This design was run with a modified .lib file in place of the original IHP SG13G2 PDK's. Gate delays, capacitances and power were changed (see the excerpt below), so these are not the results of the original IHP SG13G2. The PDK's .lef, .gds and wire RC files are unchanged.

`config.mk`:
```
export PLATFORM = ihp-sg13g2
export DESIGN_NAME = led_band_fc_chain_writer
export DESIGN_NICKNAME = d
export VERILOG_FILES = /design/src/rtl/led_band_fc_chain_writer.sv
export SDC_FILE = /design/constraint.sdc
export NUM_CORES = 1
export LEC_CHECK = 0
export BUFFER_PORTS_ARGS = -buffer_cell sg13g2_buf_2
export CAP_MARGIN = 25
export CORE_MARGIN = 22
export CORE_UTILIZATION = 45
export CTS_BUF_LIST = sg13g2_buf_4 sg13g2_buf_8 sg13g2_buf_16
export CTS_CLUSTER_DIAMETER = 80
export DETAILED_ROUTE_END_ITERATION = 12
export LIB_FILES = /design/modified/sg13g2_stdcell_typ_1p20V_25C.lib
export PLACE_DENSITY = 0.7
export SYNTH_ARGS = -nofsm -noshare
export SYNTH_HDL_FRONTEND = slang
export SYNTH_SLANG_ARGS = --single-unit
```
`constraint.sdc`:
```
create_clock -name clk -period 2.3 [get_ports clk]
set_input_delay 0.345 -clock clk [delete_from_list [all_inputs] [get_ports clk]]
set_output_delay 0.345 -clock clk [all_outputs]
set_load 0.005 [all_outputs]
```
`src/rtl/led_band_fc_chain_writer.sv`:
```
// Function-control writer for a daisy chain of LED drivers. An SPI frame loads the chain
// configuration. The configuration is shifted out on SOUT between the FCWRTEN and WRTFC latch sequences.
module led_band_fc_chain_writer #(
    parameter int                  FC_WIDTH      = 48,
    parameter int                  N_DRIVERS     = 4,
    parameter logic [FC_WIDTH-1:0] DEFAULT_FC    = 48'h5c0201008048,
    parameter int                  FCWRTEN_SCLKS = 15,
    parameter int                  WRTFC_SCLKS   = 5
) (
    input  logic clk,
    input  logic rst,
    input  logic SCLK,
    input  logic LAT,
    output logic SOUT,
    output logic en,
    input  logic spi_clk,
    input  logic spi_data,
    input  logic spi_cs,
    input  logic err_clr,
    output logic seq_err,
    output logic spi_err,
    output logic cfg_valid
);
    localparam int TOTAL = N_DRIVERS * FC_WIDTH;
    localparam int SCW   = $clog2(TOTAL + 2);
    localparam int BCW   = $clog2(TOTAL + 1);
    localparam logic [SCW-1:0] SPI_FULL = SCW'(TOTAL);
    localparam logic [SCW-1:0] SPI_SAT  = SCW'(TOTAL + 1);
    localparam logic [BCW-1:0] BIT_LOAD = BCW'(TOTAL);
    localparam logic [4:0]     FCW_CNT  = 5'(FCWRTEN_SCLKS);
    localparam logic [4:0]     WRT_CNT  = 5'(WRTFC_SCLKS);

    typedef enum logic [1:0] {S_IDLE, S_SHIFT, S_DONE} state_t;

    logic [TOTAL-1:0] w_default;
    generate
        for (genvar gi = 0; gi < N_DRIVERS; gi++) begin : g_default
            assign w_default[gi*FC_WIDTH +: FC_WIDTH] = DEFAULT_FC;
        end
    endgenerate

    // Input sample stage plus previous-sample stage. An edge pulse is therefore seen one cycle after the input changes.
    logic r_sclk_s, r_sclk_p, r_lat_s;
    logic r_spi_clk_s, r_spi_clk_p, r_spi_cs_s, r_spi_cs_p, r_spi_data_s;

    always_ff @(posedge clk) begin
        if (rst) begin
            r_sclk_s     <= 1'b0;
            r_sclk_p     <= 1'b0;
            r_lat_s      <= 1'b0;
            r_spi_clk_s  <= 1'b0;
            r_spi_clk_p  <= 1'b0;
            r_spi_cs_s   <= 1'b0;
            r_spi_cs_p   <= 1'b0;
            r_spi_data_s <= 1'b0;
        end else begin
            r_sclk_s     <= SCLK;
            r_sclk_p     <= r_sclk_s;
            r_lat_s      <= LAT;
            r_spi_clk_s  <= spi_clk;
            r_spi_clk_p  <= r_spi_clk_s;
            r_spi_cs_s   <= spi_cs;
            r_spi_cs_p   <= r_spi_cs_s;
            r_spi_data_s <= spi_data;
        end
    end

    logic w_sclk_rise, w_sclk_fall, w_spi_clk_rise, w_cs_rise, w_cs_fall;
    assign w_sclk_rise    = r_sclk_s & ~r_sclk_p;
    assign w_sclk_fall    = ~r_sclk_s & r_sclk_p;
    assign w_spi_clk_rise = r_spi_clk_s & ~r_spi_clk_p;
    assign w_cs_rise      = r_spi_cs_s & ~r_spi_cs_p;
    assign w_cs_fall      = ~r_spi_cs_s & r_spi_cs_p;

    logic [4:0] r_lat_cnt;
    always_ff @(posedge clk) begin
        if (rst || !r_lat_s)
            r_lat_cnt <= 5'd0;
        else if (w_sclk_rise && r_lat_cnt != 5'd31)
            r_lat_cnt <= r_lat_cnt + 5'd1;
    end

    logic w_fcwrten, w_wrtfc;
    assign w_fcwrten = ~r_lat_s & (r_lat_cnt == FCW_CNT);
    assign w_wrtfc   = ~r_lat_s & (r_lat_cnt == WRT_CNT);

    logic [TOTAL-1:0] r_stage, r_active;
    logic [SCW-1:0]   r_spi_cnt;
    logic             r_cfg_valid;
    logic             w_spi_commit, w_spi_bad;
    assign w_spi_commit = w_cs_fall & (r_spi_cnt == SPI_FULL);
    assign w_spi_bad    = w_cs_fall & (r_spi_cnt != SPI_FULL);

    always_ff @(posedge clk) begin
        if (rst) begin
            r_stage     <= '0;
            r_active    <= w_default;
            r_spi_cnt   <= '0;
            r_cfg_valid <= 1'b0;
        end else begin
            r_cfg_valid <= w_spi_commit;
            if (w_cs_rise) begin
                r_spi_cnt <= '0;
            end else if (w_spi_clk_rise && r_spi_cs_s) begin
                r_stage <= {r_stage[TOTAL-2:0], r_spi_data_s};
                if (r_spi_cnt != SPI_SAT)
                    r_spi_cnt <= r_spi_cnt + 1'b1;
            end
            if (w_spi_commit)
                r_active <= r_stage;
        end
    end

    state_t           r_state, w_state_next;
    logic [TOTAL-1:0] r_shift;
    logic [BCW-1:0]   r_bit_cnt;
    logic             w_load, w_shift, w_seq_set;

    always_ff @(posedge clk) begin
        if (rst) r_state <= S_IDLE;
        else     r_state <= w_state_next;
    end

    always_comb begin
        w_state_next = r_state;
        w_load       = 1'b0;
        w_shift      = 1'b0;
        w_seq_set    = 1'b0;
        case (r_state)
            S_IDLE: begin
                if (w_fcwrten) begin
                    w_state_next = S_SHIFT;
                    w_load       = 1'b1;
                end
            end
            S_SHIFT: begin
                if (w_fcwrten) begin
                    w_load    = 1'b1;
                    w_seq_set = 1'b1;
                end else if (w_wrtfc) begin
                    w_state_next = S_IDLE;
                    w_seq_set    = 1'b1;
                end else if (w_sclk_fall) begin
                    w_shift = 1'b1;
                    if (r_bit_cnt == BCW'(1))
                        w_state_next = S_DONE;
                end
            end
            S_DONE: begin
                if (w_fcwrten) begin
                    w_state_next = S_SHIFT;
                    w_load       = 1'b1;
                end else if (w_wrtfc) begin
                    w_state_next = S_IDLE;
                end
            end
            default: w_state_next = S_IDLE;
        endcase
    end

    // The write runs from a snapshot, so SPI commits mid-write only affect the next write.
    always_ff @(posedge clk) begin
        if (rst) begin
            r_shift   <= '0;
            r_bit_cnt <= '0;
        end else if (w_load) begin
            r_shift   <= r_active;
            r_bit_cnt <= BIT_LOAD;
        end else if (w_shift) begin
            r_shift   <= {r_shift[TOTAL-2:0], 1'b0};
            r_bit_cnt <= r_bit_cnt - 1'b1;
        end
    end

    logic r_seq_err, r_spi_err;
    always_ff @(posedge clk) begin
        if (rst) begin
            r_seq_err <= 1'b0;
            r_spi_err <= 1'b0;
        end else begin
            if (w_seq_set)    r_seq_err <= 1'b1;
            else if (err_clr) r_seq_err <= 1'b0;
            if (w_spi_bad)    r_spi_err <= 1'b1;
            else if (err_clr) r_spi_err <= 1'b0;
        end
    end

    assign SOUT      = (r_state == S_SHIFT) & r_shift[TOTAL-1];
    assign en        = (r_state == S_IDLE);
    assign seq_err   = r_seq_err;
    assign spi_err   = r_spi_err;
    assign cfg_valid = r_cfg_valid;
endmodule

```
`ihp-sg13g2_excerpts/config.mk`:
```
# Some lines of ihp-sg13g2/config.mk
# A value set with ?= is a default, which the design's own settings replace.
export DONT_USE_CELLS += \
sg13g2_lgcp_1 \
sg13g2_sighold \
sg13g2_slgcp_1 \
sg13g2_dfrbp_2
export MIN_ROUTING_LAYER    ?= Metal2
export MAX_ROUTING_LAYER    ?= Metal5
```
`ihp-sg13g2_excerpts/tech.lef`:
```
# Some lines of ihp-sg13g2/lef/sg13g2_tech.lef
LAYER Metal1
  TYPE ROUTING ;
  DIRECTION HORIZONTAL ;
  PITCH 0.42 ;
  WIDTH 0.16 ;
END Metal1
LAYER Metal2
  TYPE ROUTING ;
  DIRECTION VERTICAL ;
  PITCH 0.48 ;
  WIDTH 0.20 ;
END Metal2
LAYER Metal3
  TYPE ROUTING ;
  DIRECTION HORIZONTAL ;
  PITCH 0.42 ;
  WIDTH 0.20 ;
END Metal3
LAYER Metal4
  TYPE ROUTING ;
  DIRECTION VERTICAL ;
  PITCH 0.48 ;
  WIDTH 0.20 ;
END Metal4
LAYER Metal5
  TYPE ROUTING ;
  DIRECTION HORIZONTAL ;
  PITCH 0.42 ;
  WIDTH 0.20 ;
END Metal5
# Some lines of ihp-sg13g2/lef/sg13g2_stdcell.lef
SITE CoreSite
  CLASS CORE ;
  SIZE 0.48 BY 3.78 ;
END CoreSite
```
`ihp-sg13g2_excerpts/setRC.tcl`:
```
# Some lines of ihp-sg13g2/setRC.tcl
# kohm/um and pF/um, for estimates until the routed wires are extracted.
set_layer_rc -layer Metal2 -resistance 2.53519E-03 -capacitance 1.69121E-04
set_layer_rc -layer Metal3 -resistance 1.54329E-03 -capacitance 1.82832E-04
set_layer_rc -layer Metal4 -resistance 6.31424E-04 -capacitance 1.66454E-04
set_layer_rc -layer Metal5 -resistance 6.84051E-04 -capacitance 8.57431E-05
set_wire_rc -signal -resistance 2.07259E-03 -capacitance 1.73072E-04
set_wire_rc -clock -resistance 2.48603E-03 -capacitance 1.44812E-04
```
`ihp-sg13g2_excerpts/modified/cells.lib`:
```
/* Modified .lib (not the original IHP SG13G2 values) */
/* Excerpt of the modified library that the flow read. It holds, for a selection of cell families,
   the type with the most total area after synthesis. It also covers part of the worst setup path
   after layout. Delay tables are given for some arcs of that path, cut to the rows and columns near
   its slews and loads. Where several tables fit an arc's edges, the slowest sets its delay; tables
   that set no delay on this path are left out. The other tables are samples, cut to their first
   index points. Other cells, attributes and tables are omitted. */
/* /design/modified/sg13g2_stdcell_typ_1p20V_25C.lib (modified) */
library (sg13g2_stdcell_typ_1p20V_25C) {
  delay_model : table_lookup;
  capacitive_load_unit (1,pf);
  leakage_power_unit : "1pW";
  time_unit : "1ns";
  voltage_unit : "1V";
  nom_voltage : 1.2;
  power_lut_template (POWER_7x7ds1) {
    variable_1 : input_transition_time;
    variable_2 : total_output_net_capacitance;
  }
  lu_table_template (TIMING_DELAY_7x7ds1) {
    variable_1 : input_net_transition;
    variable_2 : total_output_net_capacitance;
  }
  power_lut_template (passive_POWER_7x1ds1) {
    variable_1 : input_transition_time;
  }
  cell (sg13g2_a21oi_1) {
    area : 9.072;
    cell_leakage_power : 127.069;
    pin (Y) {
      direction : "output";
      function : "!((A1*A2)+B1)";
      internal_power () {
        related_pin : "B1";
        rise_power (POWER_7x7ds1) {
          index_1 ("0.0186, 0.0966, 0.174");
          index_2 ("0.001, 0.0234, 0.039");
          values ( \
            "0.00178587, 0.00214219, 0.00210932", \
            "0.00173854, 0.00194401, 0.00198226", \
            "0.00186117, 0.00188305, 0.00193043" \
          );
        }
      }
    }
    pin (A1) {
      direction : "input";
      capacitance : 0.00289336;
      rise_capacitance : 0.00286648;
      fall_capacitance : 0.00292024;
    }
    pin (A2) {
      direction : "input";
      capacitance : 0.00292751;
      rise_capacitance : 0.00297199;
      fall_capacitance : 0.00288303;
    }
    pin (B1) {
      direction : "input";
      capacitance : 0.00276316;
      rise_capacitance : 0.00283085;
      fall_capacitance : 0.00269548;
    }
  }
  cell (sg13g2_a221oi_1) {
    area : 14.5152;
    pin (Y) {
      direction : "output";
      function : "!((A1*A2)+(B1*B2)+C1)";
      timing () {
        related_pin : "C1";
        timing_sense : negative_unate;
        timing_type : combinational;
        when : "(A1 * !A2 * !B1 * !B2)";
        cell_fall (TIMING_DELAY_7x7ds1) {
          index_1 ("0.0966, 0.174, 0.3294");
          index_2 ("0.001, 0.0234");
          values ( \
            "0.0713377, 0.174921", \
            "0.0906679, 0.224749", \
            "0.115911, 0.299913" \
          );
        }
      }
    }
    pin (A1) {
      direction : "input";
      capacitance : 0.00284789;
      rise_capacitance : 0.0028236;
      fall_capacitance : 0.00287218;
    }
    pin (A2) {
      direction : "input";
      capacitance : 0.00288237;
      rise_capacitance : 0.00292873;
      fall_capacitance : 0.00283602;
    }
    pin (B1) {
      direction : "input";
      capacitance : 0.00280755;
      rise_capacitance : 0.00279956;
      fall_capacitance : 0.00281554;
    }
    pin (B2) {
      direction : "input";
      capacitance : 0.00289977;
      rise_capacitance : 0.00296184;
      fall_capacitance : 0.0028377;
    }
    pin (C1) {
      direction : "input";
      capacitance : 0.00274166;
      rise_capacitance : 0.00281604;
      fall_capacitance : 0.00266729;
    }
  }
  cell (sg13g2_and2_2) {
    area : 10.8864;
    pin (X) {
      direction : "output";
      function : "(A*B)";
      timing () {
        related_pin : "B";
        timing_sense : positive_unate;
        timing_type : combinational;
        cell_rise (TIMING_DELAY_7x7ds1) {
          index_1 ("0.0966, 0.174, 0.3294");
          index_2 ("0.001, 0.0468, 0.078");
          values ( \
            "0.183579, 0.303748, 0.371193", \
            "0.22125, 0.344105, 0.411627", \
            "0.277889, 0.406391, 0.473836" \
          );
        }
      }
    }
    pin (A) {
      direction : "input";
      capacitance : 0.00228478;
      rise_capacitance : 0.00228838;
      fall_capacitance : 0.00228117;
    }
    pin (B) {
      direction : "input";
      capacitance : 0.0022979;
      rise_capacitance : 0.00235027;
      fall_capacitance : 0.00224553;
    }
  }
  cell (sg13g2_and4_1) {
    area : 14.5152;
    cell_leakage_power : 116.97;
    pin (X) {
      direction : "output";
      function : "(A*B*C*D)";
      timing () {
        related_pin : "D";
        timing_sense : positive_unate;
        timing_type : combinational;
        cell_rise (TIMING_DELAY_7x7ds1) {
          index_1 ("0.0966, 0.174, 0.3294");
          index_2 ("0.001, 0.0234");
          values ( \
            "0.256457, 0.383797", \
            "0.287865, 0.416806", \
            "0.336152, 0.46924" \
          );
        }
      }
    }
    pin (A) {
      direction : "input";
      capacitance : 0.00213279;
      rise_capacitance : 0.00212076;
      fall_capacitance : 0.00214483;
    }
    pin (B) {
      direction : "input";
      capacitance : 0.00224621;
      rise_capacitance : 0.00227723;
      fall_capacitance : 0.00221518;
    }
    pin (C) {
      direction : "input";
      capacitance : 0.00224207;
      rise_capacitance : 0.00228147;
      fall_capacitance : 0.00220267;
    }
    pin (D) {
      direction : "input";
      capacitance : 0.00224924;
      rise_capacitance : 0.00229713;
      fall_capacitance : 0.00220133;
    }
  }
  cell (sg13g2_buf_1) {
    area : 7.2576;
    cell_leakage_power : 88.2536;
    pin (X) {
      direction : "output";
      function : "A";
      timing () {
        related_pin : "A";
        timing_sense : positive_unate;
        timing_type : combinational;
        cell_fall (TIMING_DELAY_7x7ds1) {
          index_1 ("0.0186, 0.0966, 0.174, 0.3294");
          index_2 ("0.001, 0.0234, 0.039, 0.0648");
          values ( \
            "0.0669268, 0.137022, 0.181323, 0.254213", \
            "0.108561, 0.180513, 0.224898, 0.297847", \
            "0.133885, 0.207599, 0.252123, 0.325266", \
            "0.168561, 0.247128, 0.291531, 0.364755" \
          );
        }
      }
    }
    pin (A) {
      direction : "input";
      capacitance : 0.00269343;
      rise_capacitance : 0.00272835;
      fall_capacitance : 0.00265852;
    }
  }
  cell (sg13g2_dfrbpq_1) {
    area : 48.9888;
    cell_leakage_power : 704.512;
    pin (Q) {
      direction : "output";
      function : "IQ";
      timing () {
        related_pin : "CLK";
        timing_sense : non_unate;
        timing_type : rising_edge;
        cell_rise (TIMING_DELAY_7x7ds1) {
          index_1 ("0.0186, 0.0966, 0.174");
          index_2 ("0.0234, 0.039");
          values ( \
            "0.305747, 0.365523", \
            "0.358389, 0.418325", \
            "0.393645, 0.453566" \
          );
        }
      }
    }
    pin (CLK) {
      direction : "input";
      capacitance : 0.00354519;
      rise_capacitance : 0.00380077;
      fall_capacitance : 0.00324701;
      internal_power () {
        rise_power (passive_POWER_7x1ds1) {
          index_1 ("0.0186, 0.0966");
          values ( \
            "0.010384, 0.0100209" \
          );
        }
      }
    }
    pin (D) {
      direction : "input";
      capacitance : 0.00181711;
      rise_capacitance : 0.0018042;
      fall_capacitance : 0.00183004;
    }
    pin (RESET_B) {
      direction : "input";
      capacitance : 0.00651092;
      rise_capacitance : 0.00652364;
      fall_capacitance : 0.00650033;
    }
    ff (IQ,IQN) {
      clear : "RESET_B'";
      clocked_on : "CLK";
      next_state : "D";
    }
  }
  cell (sg13g2_inv_1) {
    area : 5.4432;
    cell_leakage_power : 52.9227;
    pin (Y) {
      direction : "output";
      function : "!(A)";
      timing () {
        related_pin : "A";
        timing_sense : negative_unate;
        timing_type : combinational;
        cell_rise (TIMING_DELAY_7x7ds1) {
          index_1 ("0.0186, 0.0966, 0.174");
          index_2 ("0.001, 0.0234");
          values ( \
            "0.0259115, 0.10697", \
            "0.0501901, 0.160498", \
            "0.0623187, 0.202898" \
          );
        }
      }
    }
    pin (A) {
      direction : "input";
      capacitance : 0.0025807;
      rise_capacitance : 0.00262728;
      fall_capacitance : 0.00253414;
    }
  }
  cell (sg13g2_mux2_1) {
    area : 18.144;
    cell_leakage_power : 238.949;
    pin (X) {
      direction : "output";
      function : "(!S*A0)+(S*A1)";
      timing () {
        related_pin : "A0";
        timing_sense : positive_unate;
        timing_type : combinational;
        cell_rise (TIMING_DELAY_7x7ds1) {
          index_1 ("0.0186, 0.0966");
          index_2 ("0.001, 0.0234, 0.039");
          values ( \
            "0.0909821, 0.172309, 0.223429", \
            "0.13188, 0.213591, 0.264821" \
          );
        }
      }
    }
    pin (A0) {
      direction : "input";
      capacitance : 0.00269713;
      rise_capacitance : 0.00273832;
      fall_capacitance : 0.00265594;
    }
    pin (A1) {
      direction : "input";
      capacitance : 0.00279807;
      rise_capacitance : 0.00283909;
      fall_capacitance : 0.00275705;
    }
    pin (S) {
      direction : "input";
      capacitance : 0.0048988;
      rise_capacitance : 0.00494369;
      fall_capacitance : 0.00485391;
    }
  }
  cell (sg13g2_nand2_1) {
    area : 7.2576;
    cell_leakage_power : 72.3086;
    pin (Y) {
      direction : "output";
      function : "!(A*B)";
      internal_power () {
        related_pin : "B";
        rise_power (POWER_7x7ds1) {
          index_1 ("0.0186, 0.0966, 0.174");
          index_2 ("0.001, 0.0234");
          values ( \
            "0.00157288, 0.00169185", \
            "0.00144987, 0.00158208", \
            "0.00154368, 0.00153236" \
          );
        }
      }
    }
    pin (A) {
      direction : "input";
      capacitance : 0.00251076;
      rise_capacitance : 0.00254705;
      fall_capacitance : 0.00247447;
    }
    pin (B) {
      direction : "input";
      capacitance : 0.00259096;
      rise_capacitance : 0.00269355;
      fall_capacitance : 0.00248837;
    }
  }
  cell (sg13g2_nand2_2) {
    area : 10.8864;
    pin (Y) {
      direction : "output";
      function : "!(A*B)";
      timing () {
        related_pin : "B";
        timing_sense : negative_unate;
        timing_type : combinational;
        cell_fall (TIMING_DELAY_7x7ds1) {
          index_1 ("0.0186, 0.0966");
          index_2 ("0.001, 0.0468");
          values ( \
            "0.032869, 0.130521", \
            "0.0562084, 0.16675" \
          );
        }
      }
    }
    pin (A) {
      direction : "input";
      capacitance : 0.00486471;
      rise_capacitance : 0.00494527;
      fall_capacitance : 0.00478416;
    }
    pin (B) {
      direction : "input";
      capacitance : 0.00497042;
      rise_capacitance : 0.00517851;
      fall_capacitance : 0.00476234;
    }
  }
  cell (sg13g2_nor2_1) {
    area : 7.2576;
    cell_leakage_power : 114.434;
    pin (Y) {
      direction : "output";
      function : "!(A+B)";
      timing () {
        related_pin : "A";
        timing_sense : negative_unate;
        timing_type : combinational;
        cell_rise (TIMING_DELAY_7x7ds1) {
          index_1 ("0.0186, 0.0966");
          index_2 ("0.001, 0.0234, 0.039");
          values ( \
            "0.0457232, 0.18848, 0.286339", \
            "0.0715156, 0.222404, 0.320592" \
          );
        }
      }
    }
    pin (A) {
      direction : "input";
      capacitance : 0.00258458;
      rise_capacitance : 0.00256035;
      fall_capacitance : 0.0026088;
    }
    pin (B) {
      direction : "input";
      capacitance : 0.0024812;
      rise_capacitance : 0.00254385;
      fall_capacitance : 0.00241854;
    }
  }
  cell (sg13g2_o21ai_1) {
    area : 9.072;
    cell_leakage_power : 208.956;
    pin (Y) {
      direction : "output";
      function : "!((A1+A2)*B1)";
      timing () {
        related_pin : "A2";
        timing_sense : negative_unate;
        timing_type : combinational;
        cell_rise (TIMING_DELAY_7x7ds1) {
          index_1 ("0.0186, 0.0966");
          index_2 ("0.001, 0.0234");
          values ( \
            "0.0918196, 0.339691", \
            "0.137999, 0.395627" \
          );
        }
      }
    }
    pin (A1) {
      direction : "input";
      capacitance : 0.00364127;
      rise_capacitance : 0.00374131;
      fall_capacitance : 0.00354123;
    }
    pin (A2) {
      direction : "input";
      capacitance : 0.00360785;
      rise_capacitance : 0.00380974;
      fall_capacitance : 0.00340595;
    }
    pin (B1) {
      direction : "input";
      capacitance : 0.0034664;
      rise_capacitance : 0.00356359;
      fall_capacitance : 0.00336921;
    }
  }
  cell (sg13g2_or2_1) {
    area : 9.072;
    cell_leakage_power : 172.343;
    pin (X) {
      direction : "output";
      function : "(A+B)";
      timing () {
        related_pin : "A";
        timing_sense : positive_unate;
        timing_type : combinational;
        cell_rise (TIMING_DELAY_7x7ds1) {
          index_1 ("0.0186, 0.0966");
          index_2 ("0.001, 0.0234");
          values ( \
            "0.0873684, 0.189629", \
            "0.144972, 0.248043" \
          );
        }
      }
    }
    pin (A) {
      direction : "input";
      capacitance : 0.00306125;
      rise_capacitance : 0.00304953;
      fall_capacitance : 0.00307296;
    }
    pin (B) {
      direction : "input";
      capacitance : 0.00284843;
      rise_capacitance : 0.00291271;
      fall_capacitance : 0.00278413;
    }
  }
  cell (sg13g2_tiehi) {
    area : 7.2576;
    cell_leakage_power : 49.9368;
    pin (L_HI) {
      direction : "output";
      function : "1";
    }
  }
  cell (sg13g2_xor2_1) {
    area : 14.5152;
    cell_leakage_power : 210.691;
    pin (X) {
      direction : "output";
      function : "(A^B)";
      timing () {
        related_pin : "A";
        timing_sense : non_unate;
        timing_type : combinational;
        cell_rise (TIMING_DELAY_7x7ds1) {
          index_1 ("0.0186, 0.0966, 0.174");
          index_2 ("0.001, 0.0234, 0.039");
          values ( \
            "0.0634243, 0.20592, 0.303516", \
            "0.0943268, 0.241668, 0.339581", \
            "0.113238, 0.27176, 0.370493" \
          );
        }
      }
    }
    pin (A) {
      direction : "input";
      capacitance : 0.00729649;
      rise_capacitance : 0.00738334;
      fall_capacitance : 0.00720964;
    }
    pin (B) {
      direction : "input";
      capacitance : 0.00652222;
      rise_capacitance : 0.0066253;
      fall_capacitance : 0.00641915;
    }
  }
}
```
Results with the modified .lib:
Use of the excerpt's cells after synthesis
- cells by type (cell ; count ; area of all instances (um^2)):
    dfrbpq_1 ; 610 ; 29883.2
    a21oi_1 ; 552 ; 5007.7
    nand2_1 ; 552 ; 4006.2
    a221oi_1 ; 192 ; 2786.9
    o21ai_1 ; 194 ; 1760.0
    inv_1 ; 202 ; 1099.5
    buf_1 ; 121 ; 878.2
    mux2_1 ; 36 ; 653.2
    or2_1 ; 37 ; 335.7
    nor2_1 ; 26 ; 188.7
    xor2_1 ; 10 ; 145.2
    and4_1 ; 2 ; 29.0
    and2_2 ; 1 ; 10.9
    nand2_2 ; 1 ; 10.9
    tiehi ; 1 ; 7.3
    other types (18) ; 348 ; 4164.0
    all cells ; 2885 ; 50966.5

Cell delays on the worst setup path of the routed design
Extracted parasitics: loads include the wires, and delays are computed at the effective capacitance, not at the whole load.
- path kind: register to register
- launch clock arrival: 0.4716 ns
- arc by arc (cell ; arc ; transitions ; input wire delay (ns) ; input slew (ns) ; load capacitance (pF) ; cell delay (ns) ; output arrival (ns)):
    dfrbpq_1 ; CLK to Q ; rise to rise ; 0.0000 ; 0.0326 ; 0.0320 ; 0.3478 ; 0.8194
    and4_1 ; D to X ; rise to rise ; 0.0004 ; 0.1863 ; 0.0111 ; 0.3499 ; 1.1697
    and2_2 ; B to X ; rise to rise ; 0.0000 ; 0.1077 ; 0.0145 ; 0.2244 ; 1.3942
    nand2_2 ; B to Y ; rise to fall ; 0.0001 ; 0.0748 ; 0.0245 ; 0.1042 ; 1.4985
    buf_4 ; A to X ; fall to fall ; 0.0004 ; 0.0926 ; 0.0451 ; 0.1630 ; 1.6619
    buf_1 ; A to X ; fall to fall ; 0.0016 ; 0.0627 ; 0.0418 ; 0.2134 ; 1.8769
    buf_1 ; A to X ; fall to fall ; 0.0010 ; 0.1706 ; 0.0182 ; 0.1894 ; 2.0673
    o21ai_1 ; A2 to Y ; fall to rise ; 0.0001 ; 0.0855 ; 0.0050 ; 0.1767 ; 2.2441
    a221oi_1 ; C1 to Y ; rise to fall ; 0.0000 ; 0.1436 ; 0.0042 ; 0.1006 ; 2.3448
- arrival: 2.3448 ns
- data required time: 2.5659 ns
- setup slack: 0.2210 ns

Results with the modified .lib:
==> results.sh <==
export IMPL_status="complete, but fails checks"
export IMPL_violated_checks="max-fanout violations"
export IMPL_placeableCoreArea_um2=112000
export IMPL_die_area_um2=145000
export IMPL_routabilityCongestion=0.463
export IMPL_first_global_vias=21400
export IMPL_initial_utilization_pct=45.6
export IMPL_xor_and_xnor_fraction_of_the_mapped_netlist_area_pct=0.456
export IMPL_yosys_area_share_simple_pct=12.7
export IMPL_fin_crit_sh_pct=90.4
export IMPL_worstSetupStartpoint="r_lat_cnt[3]"
export IMPL_tightest_slew_ns=0.352
export IMPL_cp_data_required_time_ns=2.57
export IMPL_critical_path_peak_fanout=8
export IMPL_synth_area_um2=51000
export IMPL_cts_htree_levels=4
export IMPL_drv_fanout=1
export IMPL_port_buffers=12
export IMPL_io_pin_count=13
export IMPL_length_of_routed_metal4_wiring_um=1080
export IMPL_antenna_violations_before_repair=0
export IMPL_power_static_leakage_nw=3210
export IMPL_timing_fmax_mhz=481
export IMPL_yosysMostFrequentCell="dfrbpq_1"
export IMPL_min_path_cells=4
export IMPL_post_route_cell_area_um2=60600
export IMPL_grt_remaining_overflow=0
export IMPL_total_negative_setup_slack_ns=0
export IMPL_setup_worst_path_end="r_shift[116]"
export IMPL_global_route_usage_over_all_layers_pct=7.35
export IMPL_seq_area_frac_synth_pct=58.6
export IMPL_synth_top_area_cell="dfrbpq_1"
export IMPL_die_width_um=381
export IMPL_worst_setup_path_start_kind="flop"
export IMPL_dp_hpwl_um=59800
export IMPL_cts_clk_slew_worst_paths_ns=0.03
export IMPL_tapcell_inserted=0
export IMPL_grt_start_max_net_pins=17
export IMPL_post_drt_wl_per_cell_um=21.4
export IMPL_nets=3788
export IMPL_netlist_top_cells_area="dfrbpq_1 59%, a21oi_1 9.8%, nand2_1 7.9%, a221oi_1 5.5%, o21ai_1 3.5%"
export IMPL_via_count=20800
export IMPL_postLayoutSetupSlackWorst_ns=0.221
export IMPL_synthDistinctLibCells=33
export IMPL_muxShareOfSynthArea_pct=1.28
export IMPL_drc=0
export IMPL_slew_headroom_pct=86.0
export IMPL_totalWireLength_um=80900
export IMPL_die_y_um=381
export IMPL_rsz_0062_raised_after_global_routing="false"
export IMPL_flow_area_growth_from_synthesis_pct=18.9
export IMPL_power_density_nw_per_um2=382
export IMPL_synth_avg_cell_area_um2=17.7
export IMPL_placementRows=88
export IMPL_fraction_of_layout_instances_using_a_drive_strength_above_1_pct=5.02
export IMPL_netlist_area_leader_share_pct=58.6
export IMPL_routedLengthmetal2_um=44700
export IMPL_critical_path_endpoint_type="flop"
export IMPL_clock_tree_from_tritoncts="built"
export IMPL_worst_r2r_endpoint="r_shift[116]"
export IMPL_worstPathArrival_ns=2.34
export IMPL_worstSkewPairLatency_ns=0.48
export IMPL_synth_compound_area_share_pct=18.8
export IMPL_first_iter_violations=919
export IMPL_critical_path_class="reg -> reg"
export IMPL_grt_pass1_wl_um=133000
export IMPL_avgViaCountPerCell=5.51
export IMPL_first_pass_drt_iterations=5
export IMPL_dp_slack_ns=0.142
export IMPL_dominant_combinational_cell_family_by_area_after_synthesis="compound AO/OA/AOI/OAI gates"
export IMPL_setup_reg_to_reg_worst_slack_ns=0.22
export IMPL_synth_commonest_cells="610 x dfrbpq_1, 552 x a21oi_1, 552 x nand2_1"
export IMPL_cts_root_buf="buf_16"
export IMPL_synth_ff_latch_count=610
export IMPL_worst_hold_path_type="in -> reg"
export IMPL_cts_inserted_buffers=94
export IMPL_reg2regPathDepth=8
export IMPL_r2r_start="r_lat_cnt[3]"
export IMPL_antenna_cells_inserted=0
export IMPL_yosys_most_used_dff="dfrbpq_1"
export IMPL_cts_sinks=610
export IMPL_max_cap_viol_count=0
export IMPL_final_min_clock_period_ns=2.08
export IMPL_finalClockSkew_ns=0.0108
export IMPL_placement_cell_area_um2=56100
export IMPL_report_final_hold_viol_count=0
export IMPL_ir_drop_mv=23.0
export IMPL_setup_violations_final=0
export IMPL_clock_tree_buffer_depth=3
export IMPL_post_layout_total_power_mw=23.2
export IMPL_drt_antenna_violating_nets=0
export IMPL_yosysWarnings=1
export IMPL_metal3WireLength_um=35100
export IMPL_synth_cells=2885
export IMPL_report_final_slew_viol_count=0
[flip-flops by register name, indices dropped and copies added, names as in the netlist, 2 cells and up]
name       count
r_active     192
r_bit_cnt      8
r_lat_cnt      5
r_shift      192
r_spi_cnt      8
r_stage      192
r_state        2
[per-layer routing]
layer | vias up | share of wire (%) | global-route usage [%]
Metal1 | 11500 | - | -
Metal4 | 0 | 1.3 | 0.00587
Metal2 | 9071 | 55 | 18.2
Metal3 | 245 | 43 | 11.8
Metal5 | - | 0 | 0
[cells by family after synthesis]
group,after synthesis
multiplexers,36
AO/OA/AOI/OAI,942
other,1
XOR/XNOR,16
AND/OR/NAND/NOR,824
buffers and inverters,456
flip-flops,610
[metrics by stage]
step / util (%) / hold WS [ns] / instances
after floorplan: - / 0.351 / 3494
after global placement: 50.2 / 0.363 / 3676
after detailed placement: 50.2 / 0.370 / 3679
after CTS: 54.2 / 0.135 / 3782
after global routing: 54.2 / 0.159 / 3782
final: 54.2 / 0.211 / 3782
[cell type report]
| cell class | count | area, um2 |
|---|---|---|
| Tie cell | 610 | 4430 |
| Inverter | 202 | 1100 |
| Sequential cell | 610 | 29900 |
| Clock buffer | 98 | 4450 |
| Fill cell | 6023 | 51100 |
| Multi-Input combinational cell | 1818 | 17000 |
| Timing Repair Buffer | 444 | 3780 |
[where the power goes]
group / internal, mW / switching (mW)
Sequential: 13.4 / 0.00387
Combinational: 0.0901 / 0.316
Clock: 5.75 / 3.60
Total: 19.2 / 3.92
[critical path: stages, from the launching register on]
cell	delay (ns)
dfrbpq_1	0.35
and4_1	0.35
and2_2	0.22
nand2_2	0.10
buf_4	0.16
buf_1	0.21
buf_1	0.19
o21ai_1	0.18
a221oi_1	0.10
[worst min-delay path by stage]
stage | start | endpoint | slack, ns
2_1_floorplan | r_spi_clk_s | r_spi_clk_p | 0.35
3_3_place_gp | r_spi_clk_s | r_spi_clk_p | 0.36
3_5_place_dp | r_spi_clk_s | r_spi_clk_p | 0.37
4_1_cts | err_clr | seq_err | 0.14
5_1_grt | err_clr | seq_err | 0.16
6_report | err_clr | seq_err | 0.21
[cell usage in the layout, fill, tap and decap left out, types with 4 or more instances in the layout]
| master | netlist | layout |
|---|---|---|
| mux2_1 | 36 | 36 |
| nor2_1 | 26 | 26 |
| a221oi_1 | 192 | 192 |
| buf_16 | 18 | 98 |
| nand4_1 | 7 | 7 |
| nand3_1 | 7 | 7 |
| xor2_1 | 10 | 10 |
| buf_8 | 11 | 20 |
| dfrbpq_1 | 610 | 609 |
| buf_1 | 121 | 352 |
| tiehi | 1 | 610 |
| dlygate4sd3_1 | 0 | 5 |
| buf_2 | 87 | 55 |
| buf_4 | 17 | 12 |
| a21oi_1 | 552 | 552 |
| nor3_1 | 4 | 4 |
| xnor2_1 | 6 | 6 |
| nand2b_1 | 161 | 161 |
| or2_1 | 37 | 37 |
| inv_1 | 202 | 202 |
| nor2b_1 | 14 | 14 |
| o21ai_1 | 194 | 194 |
| nand2_1 | 552 | 552 |
[what timing repair did]
action,in CTS,in global routing
hold endpoints to repair,5,0
gates resized for setup,0,2
endpoints found under the setup margin,0,8
setup buffers,0,0
hold buffers,5,0
Power figures use the tool's default switching activity.
